### src/rtl/ram_bus_arbiter_pkg.sv
// rtl/ram_bus_arbiter_pkg.sv - shared state encodings, master IDs and arbitration helper
package ram_bus_arbiter_pkg;

  typedef enum logic [1:0] {
    ARB_IDLE   = 2'd0,
    ARB_ISSUE  = 2'd1,
    ARB_RDWAIT = 2'd2
  } arb_state_e;

  localparam logic MASTER_M0 = 1'b0;
  localparam logic MASTER_M1 = 1'b1;

  localparam int DEFAULT_STARVE_LIMIT = 4;

  // m1 wins when it is alone, or when m0 has starved it for too long
  function automatic logic pick_m1(input logic m0_req, input logic m1_req, input logic starved);
    return m1_req && (!m0_req || starved);
  endfunction

endpackage

### src/rtl/ram_bus_arbiter.sv
// rtl/ram_bus_arbiter.sv - two-master RAM bus arbiter, m0 priority with m1 starvation guard
module ram_bus_arbiter
  import ram_bus_arbiter_pkg::*;
#(
  parameter int READ_LATENCY = 1,
  parameter int STARVE_LIMIT = DEFAULT_STARVE_LIMIT
) (
  input  logic        clk,
  input  logic        i_reset_n,
  input  logic        i_m0_req,
  input  logic        i_m0_we,
  input  logic [31:0] i_m0_addr,
  input  logic [31:0] i_m0_wdata,
  input  logic [2:0]  i_m0_len,
  output logic        o_m0_gnt,
  output logic        o_m0_rvalid,
  output logic [31:0] o_m0_rdata,
  input  logic        i_m1_req,
  input  logic        i_m1_we,
  input  logic [31:0] i_m1_addr,
  input  logic [31:0] i_m1_wdata,
  input  logic [2:0]  i_m1_len,
  output logic        o_m1_gnt,
  output logic        o_m1_rvalid,
  output logic [31:0] o_m1_rdata,
  output logic [31:0] o_ram_address,
  output logic [31:0] o_ram_wr_data,
  output logic        o_ram_wr_enable,
  output logic [2:0]  o_ram_write_length,
  input  logic [31:0] i_ram_read_data,
  output logic        o_busy
);

  localparam logic [2:0] RD_LAT     = 3'(READ_LATENCY);
  localparam logic [2:0] STARVE_CAP = 3'(STARVE_LIMIT);

  arb_state_e  state_q, state_d;
  logic [2:0]  starve_q, starve_d;
  logic [2:0]  lat_q, lat_d;
  logic        owner_q, owner_d;
  logic        we_q, we_d;
  logic [31:0] addr_q, addr_d;
  logic [31:0] wdata_q, wdata_d;
  logic [2:0]  len_q, len_d;
  logic        wr_en_q, wr_en_d;
  logic        gnt0_q, gnt0_d, gnt1_q, gnt1_d;
  logic        rv0_q, rv0_d, rv1_q, rv1_d;
  logic        busy_q, busy_d;
  logic        win_m1;
  logic        last_rd;

  always_comb begin
    state_d  = state_q;
    starve_d = starve_q;
    lat_d    = lat_q;
    owner_d  = owner_q;
    we_d     = we_q;
    addr_d   = addr_q;
    wdata_d  = wdata_q;
    len_d    = len_q;
    wr_en_d  = 1'b0;
    gnt0_d   = 1'b0;
    gnt1_d   = 1'b0;
    last_rd  = 1'b0;
    win_m1   = pick_m1(i_m0_req, i_m1_req, starve_q >= STARVE_CAP);

    case (state_q)
      ARB_IDLE: begin
        if (i_m0_req || i_m1_req) begin
          state_d = ARB_ISSUE;
          owner_d = win_m1 ? MASTER_M1 : MASTER_M0;
          we_d    = win_m1 ? i_m1_we    : i_m0_we;
          addr_d  = win_m1 ? i_m1_addr  : i_m0_addr;
          wdata_d = win_m1 ? i_m1_wdata : i_m0_wdata;
          len_d   = win_m1 ? i_m1_len   : i_m0_len;
          wr_en_d = we_d;
          gnt0_d  = !win_m1;
          gnt1_d  = win_m1;
          if (win_m1) begin
            starve_d = 3'd0;
          end else if (i_m1_req && starve_q != 3'd7) begin
            starve_d = starve_q + 3'd1;
          end
        end
      end
      ARB_ISSUE: begin
        if (we_q) begin
          state_d = ARB_IDLE;
        end else begin
          state_d = ARB_RDWAIT;
          lat_d   = 3'd1;
          last_rd = (RD_LAT == 3'd1);
        end
      end
      ARB_RDWAIT: begin
        if (lat_q == RD_LAT) begin
          state_d = ARB_IDLE;
        end else begin
          lat_d   = lat_q + 3'd1;
          last_rd = (lat_d == RD_LAT);
        end
      end
      default: state_d = ARB_IDLE;
    endcase

    // m1 is only considered starved while it keeps asking without a break
    if (!i_m1_req) begin
      starve_d = 3'd0;
    end

    rv0_d  = last_rd && (owner_q == MASTER_M0);
    rv1_d  = last_rd && (owner_q == MASTER_M1);
    busy_d = (state_d != ARB_IDLE);
  end

  always_ff @(posedge clk) begin
    if (!i_reset_n) begin
      state_q  <= ARB_IDLE;
      starve_q <= 3'd0;
      lat_q    <= 3'd0;
      owner_q  <= MASTER_M0;
      we_q     <= 1'b0;
      addr_q   <= 32'd0;
      wdata_q  <= 32'd0;
      len_q    <= 3'd0;
      wr_en_q  <= 1'b0;
      gnt0_q   <= 1'b0;
      gnt1_q   <= 1'b0;
      rv0_q    <= 1'b0;
      rv1_q    <= 1'b0;
      busy_q   <= 1'b0;
    end else begin
      state_q  <= state_d;
      starve_q <= starve_d;
      lat_q    <= lat_d;
      owner_q  <= owner_d;
      we_q     <= we_d;
      addr_q   <= addr_d;
      wdata_q  <= wdata_d;
      len_q    <= len_d;
      wr_en_q  <= wr_en_d;
      gnt0_q   <= gnt0_d;
      gnt1_q   <= gnt1_d;
      rv0_q    <= rv0_d;
      rv1_q    <= rv1_d;
      busy_q   <= busy_d;
    end
  end

  assign o_m0_gnt           = gnt0_q;
  assign o_m1_gnt           = gnt1_q;
  assign o_m0_rvalid        = rv0_q;
  assign o_m1_rvalid        = rv1_q;
  // the RAM returns data in the strobe cycle itself, so it is steered, not stored
  assign o_m0_rdata         = rv0_q ? i_ram_read_data : 32'd0;
  assign o_m1_rdata         = rv1_q ? i_ram_read_data : 32'd0;
  assign o_ram_address      = addr_q;
  assign o_ram_wr_data      = wdata_q;
  assign o_ram_wr_enable    = wr_en_q;
  assign o_ram_write_length = len_q;
  assign o_busy             = busy_q;

endmodule

### config.mk
export PLATFORM = ihp-sg13g2
export DESIGN_NAME = ram_bus_arbiter
export DESIGN_NICKNAME = d
export VERILOG_FILES = /design/src/rtl/ram_bus_arbiter_pkg.sv /design/src/rtl/ram_bus_arbiter.sv
export SDC_FILE = /design/constraint.sdc
export NUM_CORES = 1
export LEC_CHECK = 0
export ABC_CLOCK_PERIOD_IN_PS = 2410
export BUFFER_PORTS_ARGS = -buffer_cell sg13g2_buf_2
export CAP_MARGIN = 10
export CORE_AREA = 20 20 155 158
export CTS_CLUSTER_DIAMETER = 120
export DETAILED_ROUTE_END_ITERATION = 6
export DIE_AREA = 0 0 175 178
export PLACE_DENSITY = 0.88
export RECOVER_POWER = 50
export SYNTH_ARGS = -nofsm -noshare
export SYNTH_HDL_FRONTEND = slang
export SYNTH_SLANG_ARGS = --single-unit
export TNS_END_PERCENT = 30
### constraint.sdc
create_clock -name clk -period 2.41 [get_ports clk]
set_clock_uncertainty 0.15 [all_clocks]
set_input_delay 0 -clock clk [delete_from_list [all_inputs] [get_ports clk]]
set_output_delay 0 -clock clk [all_outputs]
set_load 0.01 [all_outputs]
# After elaboration in Yosys (flattened, before gate mapping)
# Cells that the tools add are included.
# totals
ff_bits	83
inputBits	172
output_inout_bits	137
elab_cells	61
# classes
n_addsub	2
magnitude_cmp	1
eq_ne	7
n_mux	19
bitwise_logic	1
n_reduce_logical	17
# op_table
op	n
$mux 32	4
$mux 3	5
$reduce_and 3->1	3
$add 3x1->3 const B	2
$eq 3x1->1 const B	2
$mux 2	3
$pmux 2 s3	1
$pmux 3 s2	1
$reduce_bool 2->1	3
$logic_and 1x1->1	4
$mux 1	4
$ne 2x2->1 const B	2
$reduce_and 2->1	2
$ge 3x3->1 const B	1
$ne 3x3->1 const B	1
$eq 2x1->1 const B	1
$eq 2x2->1 const B	1
$logic_not 1->1	2
$logic_not 2->1	1
$logic_or 1x1->1	2
$pmux 1 s2	1
$not 1->1	1

# Longest topological paths before layout
# Gate-level depths: netlist of the first run.
# logic_depth
word_depth	5
ltp_mapped	7
depth_no_buf	4

# Worst setup path before layout of the first run
# OpenSTA, ideal clock, no wires.
# synth_path
kind	register to register
startpoint	reg state_q[0]
endpoint	reg addr_q[0] (netlist: o_ram_address[0])
setup_time_ps	123
arrival_ps	823
required_time_ps	2137
setup_slack_ps	1314
path_stages_with_launch	8
path_buffers	3
period_less_slack_ps	1096
cell_sequence	dfrbpq_1 -> or2_1 -> buf_4 -> or2_2 -> buf_16 -> buf_16 -> a21oi_2 -> a21oi_2
# synth_via
elab_chain_len	2
# synth_rtl
item	line	text
start: declaration	ram_bus_arbiter.sv:37	arb_state_e state_q, state_d;
start signal: assignment	ram_bus_arbiter.sv:133	state_q <= state_d;
$logic_not 2->1	ram_bus_arbiter.sv:67	case (state_q)
$reduce_and 2->1 (no line)	-	
end signal: assignment	ram_bus_arbiter.sv:138	addr_q <= addr_d;
end: declaration	ram_bus_arbiter.sv:42	logic [31:0] addr_q, addr_d;
# Every way passes these cells.
# A chain may end at the register's enable or synchronous reset.

# Worst setup path in the final report of the first run
# layout_path
startpoint	reg starve_q[2]
endpoint	reg wdata_q[26] (netlist: o_ram_wr_data[26])
# layout_via
elab_chain_len	4
# layout_rtl
item	line	text
start: declaration	ram_bus_arbiter.sv:38	logic [2:0] starve_q, starve_d;
start signal: assignment	ram_bus_arbiter.sv:134	starve_q <= starve_d;
$ge 3x3->1	ram_bus_arbiter.sv:65	win_m1 = pick_m1(i_m0_req, i_m1_req, starve_q >= STARVE_CAP);
$logic_or 1x1->1	ram_bus_arbiter_pkg.sv:17	return m1_req && (!m0_req || starved);
$logic_and 1x1->1	ram_bus_arbiter_pkg.sv:17	
$mux 32	ram_bus_arbiter.sv:74	wdata_d = win_m1 ? i_m1_wdata : i_m0_wdata;
end signal: assignment	ram_bus_arbiter.sv:139	wdata_q <= wdata_d;
end: declaration	ram_bus_arbiter.sv:43	logic [31:0] wdata_q, wdata_d;
# Every way passes these cells.

==> summary.md, run 1 <==
| Metric | Value |
|---|---|
| Remaining Overflow, GRT | 0 |
| Leading area contributor after synthesis | dfrbpq_1 |
| Largest net degree at the start of global routing | 17 |
| Finished Core Util | 83.03% |
| Critical path class | flip-flop to flip-flop |
| Final setup margin | 451.4 ps |
| Antenna Nets Post-Route | 0 |
| Final cycle utilization of the critical path | 81.27% |
| Multi-input gate area | 4126 um2 |
| Max-fanout violation count | 1 |
| Final Hold Fails | 0 |
| Worst skew pair latency | 330 ps |
| CTS max path bufs | 2 |
| Violated checks | max-fanout violations |
| Sw Pwr | 1.000 mW |
| Int Power | 3.079 mW |
| Clock share of power | 22.6% |
| Max VDD drop | 5410 uV |
| Cell count after placement | 932 |
| Per-cell routed wire length | 31.40 um |
| IO Pins | 309 |
| Critical Path RT | 2470 ps |
| CP Capture Point | o_ram_wr_data[26]$_SDFFE_PN0P_ |
| TritonCTS Buffers | 17 |
| Cell area power density | 276.3 nW/um2 |
| H-tree levels | 4 |
| Synth area leaders | dfrbpq_1 44%, a21oi_2 22%, o21ai_1 7.1% |
| Synth Instances | 527 |
| Final Setup Violations | 0 |
| FF-to-FF path depth | 8 |
| FF-to-FF End | o_ram_wr_data[26]$_SDFFE_PN0P_ |
| Tap cells | 0 |
| WL Metal2 | 16910 um |
| Slew Limit Fails | 0 |
| Sequential Area | 4066 um2 |
| Leakage | 340.6 nW |
| Die H | 178 um |
| Total track usage | 14.68% |
| Critical path launch point | starve_q[2]$_SDFFE_PN0P_ |
| Routed wl Metal4 | 3373 um |
| IO buf count | 308 |
| Mapped Area | 9145 um2 |
| Initial core utilization | 51.43% |
| Die area | 31150 um2 |
| Ant. Diodes | 0 |
| Area delta synth->final | 61.45% |
| Worst slew pin tran | 284.5 ps |
| Clock slew at reported path FFs | 40 ps |
| CP Capture Type | flip-flop |
| Initial DRC count | 448 |
| First-pass GRT wire length | 49770 um |
| Final HPWL DP | 22040 um |
| Post-route DRC | 0 |
| CORE AREA | 17780 um2 |
| Crit path launch type | flip-flop |
| Post-CTS setup buffers | 0 |
| Width of the die | 175 um |
| CP Max Fanout | 8 |
| Gate power share | 25.1% |
| # clock sinks | 83 |
| RSZ-0062 raised after global routing | false |
| Post-route insts no fill | 1109 |
| Via density | 5.754 |
| Sum of negative setup slack | 0 ps |
| Min Tclk post-route | 1959 ps |
| Hold Crit Class | primary input to primary output |
| YS warnings | 1 |
| FILL cells | 656 |
| Fmax | 510.6 MHz |
| Number of global-route vias before repair | 6187 |
| Initial antenna violation count | 0 |
| # nets final | 1270 |
| Slew headroom | 88.65% |
| Register area share after synthesis | 44.46% |
| First-pass DRT Iterations | 5 |
| Pwr Total | 4.080 mW |
| Metal3 WL | 14490 um |
| Via count | 6381 |
| Gp weighted congestion | 0.6254 |
| Synth Area per Inst | 17.35 um2 |
| Post-synth top area share | 44.46% |
| Sequential power share | 52.3% |
| Status | finished with violations |
| Share of layout cells above drive strength 1 | 32.91% |
| CTS tree | built |
| Sw Ratio | 24.52% |
| Setup WS pre-CTS | 919.3 ps |
| Root Buffer | buf_4 |
| MaxCap Viol Count | 0 |
| Row count | 35 |
| Yosys cell types | 24 |
| Post-Route WL | 34830 um |
| R2r setup slk | 450 ps |
| Critical path arrival | 2020 ps |
| FF-to-FF Start | starve_q[2]$_SDFFE_PN0P_ |
| Yosys reg bits | 83 |
## sequential cells by signal, indices dropped and copies added, names as in the netlist
name	flops
lat_q	3
o_busy	1
o_m0_gnt	1
o_m0_rvalid	1
o_m1_gnt	1
o_m1_rvalid	1
o_ram_address	32
o_ram_wr_data	32
o_ram_wr_enable	1
o_ram_write_length	3
owner_q	1
starve_q	3
state_q	2
we_q	1
## timing repair
action                                 CTS  global route
hold buffers                           147             0
gates resized for setup                  0             0
setup endpoints to repair                0             0
endpoints found under the hold margin   76             0
## Yosys cell counts (all sizes together)
| master | count |
|---|---|
| o21ai | 72 |
| tiehi | 1 |
| nor2 | 11 |
| nand4 | 1 |
| buf | 49 |
| or3 | 1 |
| nor3 | 5 |
| inv | 5 |
| or2 | 2 |
| nor2b | 3 |
| nand3 | 1 |
| dfrbpq | 83 |
| a21oi | 149 |
| nand2b | 2 |
| and2 | 66 |
| nand2 | 76 |
## worst max-delay path, stage by stage (launching register included)
cell and delay [ps]:
dfrbpq_1 190, nand2b_1 140, nand2_1 160, buf_2 190, buf_1 180, buf_1 210
nand2_1 130, a21oi_2 90, dlygate4sd3_1 400
## metrics by stage
stage                     cell area, um2  hold slack, ps
after floorplan                     9740          -79.29
after global placement             12090           24.15
final                              14760           56.07
after CTS                          14950           54.09
after global routing               14760           62.11
after detailed placement           12090           25.40
## worst min path at each step
stage | from | to | slack [ps] | cells after the start
floorplan | i_ram_read_data[0] | o_m0_rdata[0] | -80 | 1
global placement | i_m0_addr[30] | o_ram_address[30]$_SDFFE_PN0P_ | 20 | 3
global route | i_ram_read_data[8] | o_m0_rdata[8] | 60 | 3
CTS | i_ram_read_data[6] | o_m0_rdata[6] | 50 | 3
detailed placement | i_m0_wdata[9] | o_ram_wr_data[9]$_SDFFE_PN0P_ | 30 | 3
finish | i_ram_read_data[16] | o_m0_rdata[16] | 60 | 3
## power groups by stage
stage	combinational, mW	sequential [mW]	clock, mW
after global routing	1.09	2.14	0.980
final	1.02	2.13	0.924
after detailed placement	0.746	2.14	0
after CTS	0.987	2.12	0.916
after floorplan	0.501	2.16	0
after global placement	0.734	2.14	0
## per-layer routing
| layer | up-vias | share of wire, % | GRT usage (%) |
|---|---|---|---|
| Metal3 | 415 | 42 | 20.50 |
| Metal2 | 3032 | 49 | 38.19 |
| Metal4 | 12 | 9.7 | 2.671 |
| Metal5 | - | 0.14 | 0 |
| Metal1 | 2922 | - | - |
## cell type report
| class | instances | share of cell area, % |
|---|---|---|
| Timing Repair Buffer | 519 | 37.11 |
| Inverter | 5 | 0.1843 |
| Sequential cell | 83 | 27.54 |
| Clock buffer | 17 | 2.655 |
| Tie cell | 83 | 4.080 |
| Multi-Input combinational cell | 389 | 27.95 |
| Clock inverter | 13 | 0.4793 |
## cell usage in the layout (no fill, tap or decap), types with 2 or more instances in the layout
master,instances
buf_8,16
nand2_1,75
inv_1,18
dfrbpq_1,83
buf_1,163
o21ai_1,72
and2_1,66
buf_2,209
nor3_1,5
nand2b_1,2
nor2b_1,3
a21oi_1,13
tiehi,83
dlygate4sd3_1,147
nor2_1,10
a21oi_2,136
## logic make-up (layout without fill, tap and decap cells)
group,count (synthesis),after routing,synth area share [%]
other cells,1,83,0.07937
compound gates,221,221,30.02
flops,83,83,44.46
simple gates,168,168,15.10
buf+inv,54,554,10.34
(Power assumes the default switching activity.)
==> inputs of run 2 (changes only) <==
--- a/config.mk
+++ b/config.mk
@@ -5,14 +5,14 @@
 export SDC_FILE = /design/constraint.sdc
 export NUM_CORES = 1
 export LEC_CHECK = 0
-export ABC_CLOCK_PERIOD_IN_PS = 2410
+export ABC_CLOCK_PERIOD_IN_PS = 1550
 export BUFFER_PORTS_ARGS = -buffer_cell sg13g2_buf_2
 export CAP_MARGIN = 10
-export CORE_AREA = 20 20 155 158
+export CORE_AREA = 20 20 167 170
 export CTS_CLUSTER_DIAMETER = 120
 export DETAILED_ROUTE_END_ITERATION = 6
-export DIE_AREA = 0 0 175 178
-export PLACE_DENSITY = 0.88
+export DIE_AREA = 0 0 187 190
+export PLACE_DENSITY = 0.79
 export RECOVER_POWER = 50
 export SYNTH_ARGS = -nofsm -noshare
 export SYNTH_HDL_FRONTEND = slang
==> constraint.sdc (replaced) <==
create_clock -name clk -period 1.55 [get_ports clk]
set_clock_uncertainty 0.15 [all_clocks]
set_input_delay 0 -clock clk [delete_from_list [all_inputs] [get_ports clk]]
set_output_delay 0 -clock clk [all_outputs]
set_load 0.01 [all_outputs]
==> run 2 against run 1 <==
Net effect:
- the run still ends with max-fanout violations unresolved
- sequential power grew 55%
- worst hold slack lost 1.3 ps
- sequential share of layout area shrank 0.87 points
- first-iteration DRC count shrank 4.7%
- fmax grew 34%
- wire length shrank 3.3%
==> summary.md, run 2 (same netlist as run 1, synthesis figures left out) <==
| Metric | Value |
|---|---|
| Status | finished with violations |
| Violated checks | max-fanout violations |
| CP max-delay cell | dlygate4sd3_1 |
| Die H | 190 um |
| Final Hold Fails | 0 |
| Post-DP Area | 12240 um2 |
| Number of global-route vias before repair | 6049 |
| Hold Crit Class | primary input to primary output |
| Buf/Inv on CP | 2 |
| Max-fanout violation count | 1 |
| Root Buffer | buf_8 |
| Max stage delay on crit path | 380 ps |
| Sum of negative setup slack | 0 ps |
| Pwr Total | 7.052 mW |
| CORE AREA | 21030 um2 |
| Antenna Nets Post-Route | 0 |
| CTS tree | built |
| Share of layout cells above drive strength 1 | 35.00% |
| Slew Limit Fails | 0 |
| Tap cells | 0 |
| Critical Path RT | 1570 ps |
| Slew headroom | 90.25% |
| Setup WS pre-CTS | 226.4 ps |
| Ant. Diodes | 0 |
| Die area | 35530 um2 |
| Area delta synth->final | 66.75% |
| CTS max path bufs | 2 |
| Worst skew pair latency | 290 ps |
| Worst slew pin tran | 244.4 ps |
| First-pass DRT Iterations | 5 |
| WL Metal2 | 17020 um |
| Max VDD drop | 9955 uV |
| Post-Route WL | 33660 um |
| Via density | 5.380 |
| First-pass GRT wire length | 47600 um |
| Fmax | 684.8 MHz |
| Commonest non-fill, non-tap cell in the layout | buf_2 |
| Total track usage | 12.18% |
| MaxCap Viol Count | 0 |
| TritonCTS Buffers | 17 |
| Clock slew at reported path FFs | 30 ps |
| Final setup margin | 89.63 ps |
| Critical path class | flip-flop to flip-flop |
| Per-cell routed wire length | 30.14 um |
| Via count | 6010 |
| Highest Signal Layer | Metal5 |
| Metal3 WL | 14460 um |
| Initial DRC count | 427 |
| Final Setup Violations | 0 |
| Most frequent cells in the layout | 227 x buf_2, 150 x buf_1, 143 x dlygate4sd3_1 |
| IO Pins | 309 |
| Post-route cell area | 15250 um2 |
| Final HPWL DP | 22250 um |
| Crit path launch type | flip-flop |
| # clock sinks | 83 |
| Post-route DRC | 0 |
| CP Capture Type | flip-flop |
| RSZ-0062 raised after global routing | false |
| Width of the die | 187 um |
| Final cycle utilization of the critical path | 94.22% |
| Crit-path cells | nand2b_1, and2_1, buf_2, nand2_1, a21oi_1, dlygate4sd3_1 |
| Initial antenna violation count | 0 |
| CP Max Fanout | 8 |
| Critical path arrival | 1480 ps |
| Initial core utilization | 43.49% |
| IO buf count | 308 |
| # nets final | 1278 |
| Largest net degree at the start of global routing | 17 |
| Routed wl Metal4 | 2174 um |
| Min Tclk post-route | 1460 ps |
| Gp weighted congestion | 0.6069 |
| H-tree levels | 4 |
| Remaining Overflow, GRT | 0 |
| Leakage | 510.6 nW |
| Top delay family on crit path | buffers and inverters |
| Cell area power density | 462.5 nW/um2 |
| Row count | 38 |
[run 2: cell count changes in the layout (fill, tap and decap cells not counted)]
cell           previous run  this run
nand2_1                  75        74
nand2_2                   1         2
dlygate4sd3_1           147       143
buf_8                    16         3
buf_1                   163       150
buf_4                     1         5
buf_2                   209       227
buf_16                    0        16
[run 2: metrics by stage]
stage                     util, %  hold WS [ps]  cells
after CTS                   73.23         53.06   1113
after global placement      58.22         24.22    940
after floorplan                 -        -79.29    609
final                       72.51         54.81   1117
after detailed placement    58.22         25.72    940
after global routing        72.51         63.72   1117
[run 2: area by class of cell]
cell class                 count  area, um2
clock inverter                13      70.76
multi-input combinational    389       4130
timing repair buffer         527       5603
sequential                    83       4066
tie                           83      602.4
fill                         954       5781
clock buffer                  17      749.3
inverter                       5      27.22
[run 2: where the power goes]
group / switching, mW / internal [mW] / total [mW]
clock: 0.714 / 1.57 / 2.28
combinational: 0.790 / 0.668 / 1.46
sequential: 0.0954 / 3.22 / 3.31
[run 2: worst register-to-register path, stage delays in order (launching register included)]
cell	delay, ps
dfrbpq_1	200
nand2b_1	120
and2_1	150
buf_2	170
nand2_1	90
a21oi_1	90
dlygate4sd3_1	380
[run 2: final timing paths]
path	slack, ps	to	depth (start not counted)	from
min	50	o_m0_rdata[3]	3	i_ram_read_data[3]
min reg2reg	120	o_m0_rvalid$_SDFF_PN0_	1	owner_q$_SDFFE_PN0P_
max	90	o_ram_wr_enable$_SDFF_PN0_	6	starve_q[2]$_SDFFE_PN0P_
max reg2reg	90	o_ram_wr_enable$_SDFF_PN0_	6	starve_q[2]$_SDFFE_PN0P_
[run 2: layer usage]
| layer | up-vias | global-route usage, % |
|---|---|---|
| Metal5 | - | 0 |
| Metal4 | 4 | 1.216 |
| Metal3 | 306 | 18.00 |
| Metal2 | 2760 | 30.88 |
| Metal1 | 2940 | - |
[run 2: what timing repair did]
item                                    CTS  global route
endpoints found under the hold margin    76             0
hold buffers                            143             0
setup buffers                             0             4
endpoints found under the setup margin    0             1
gates resized for setup                   0             1
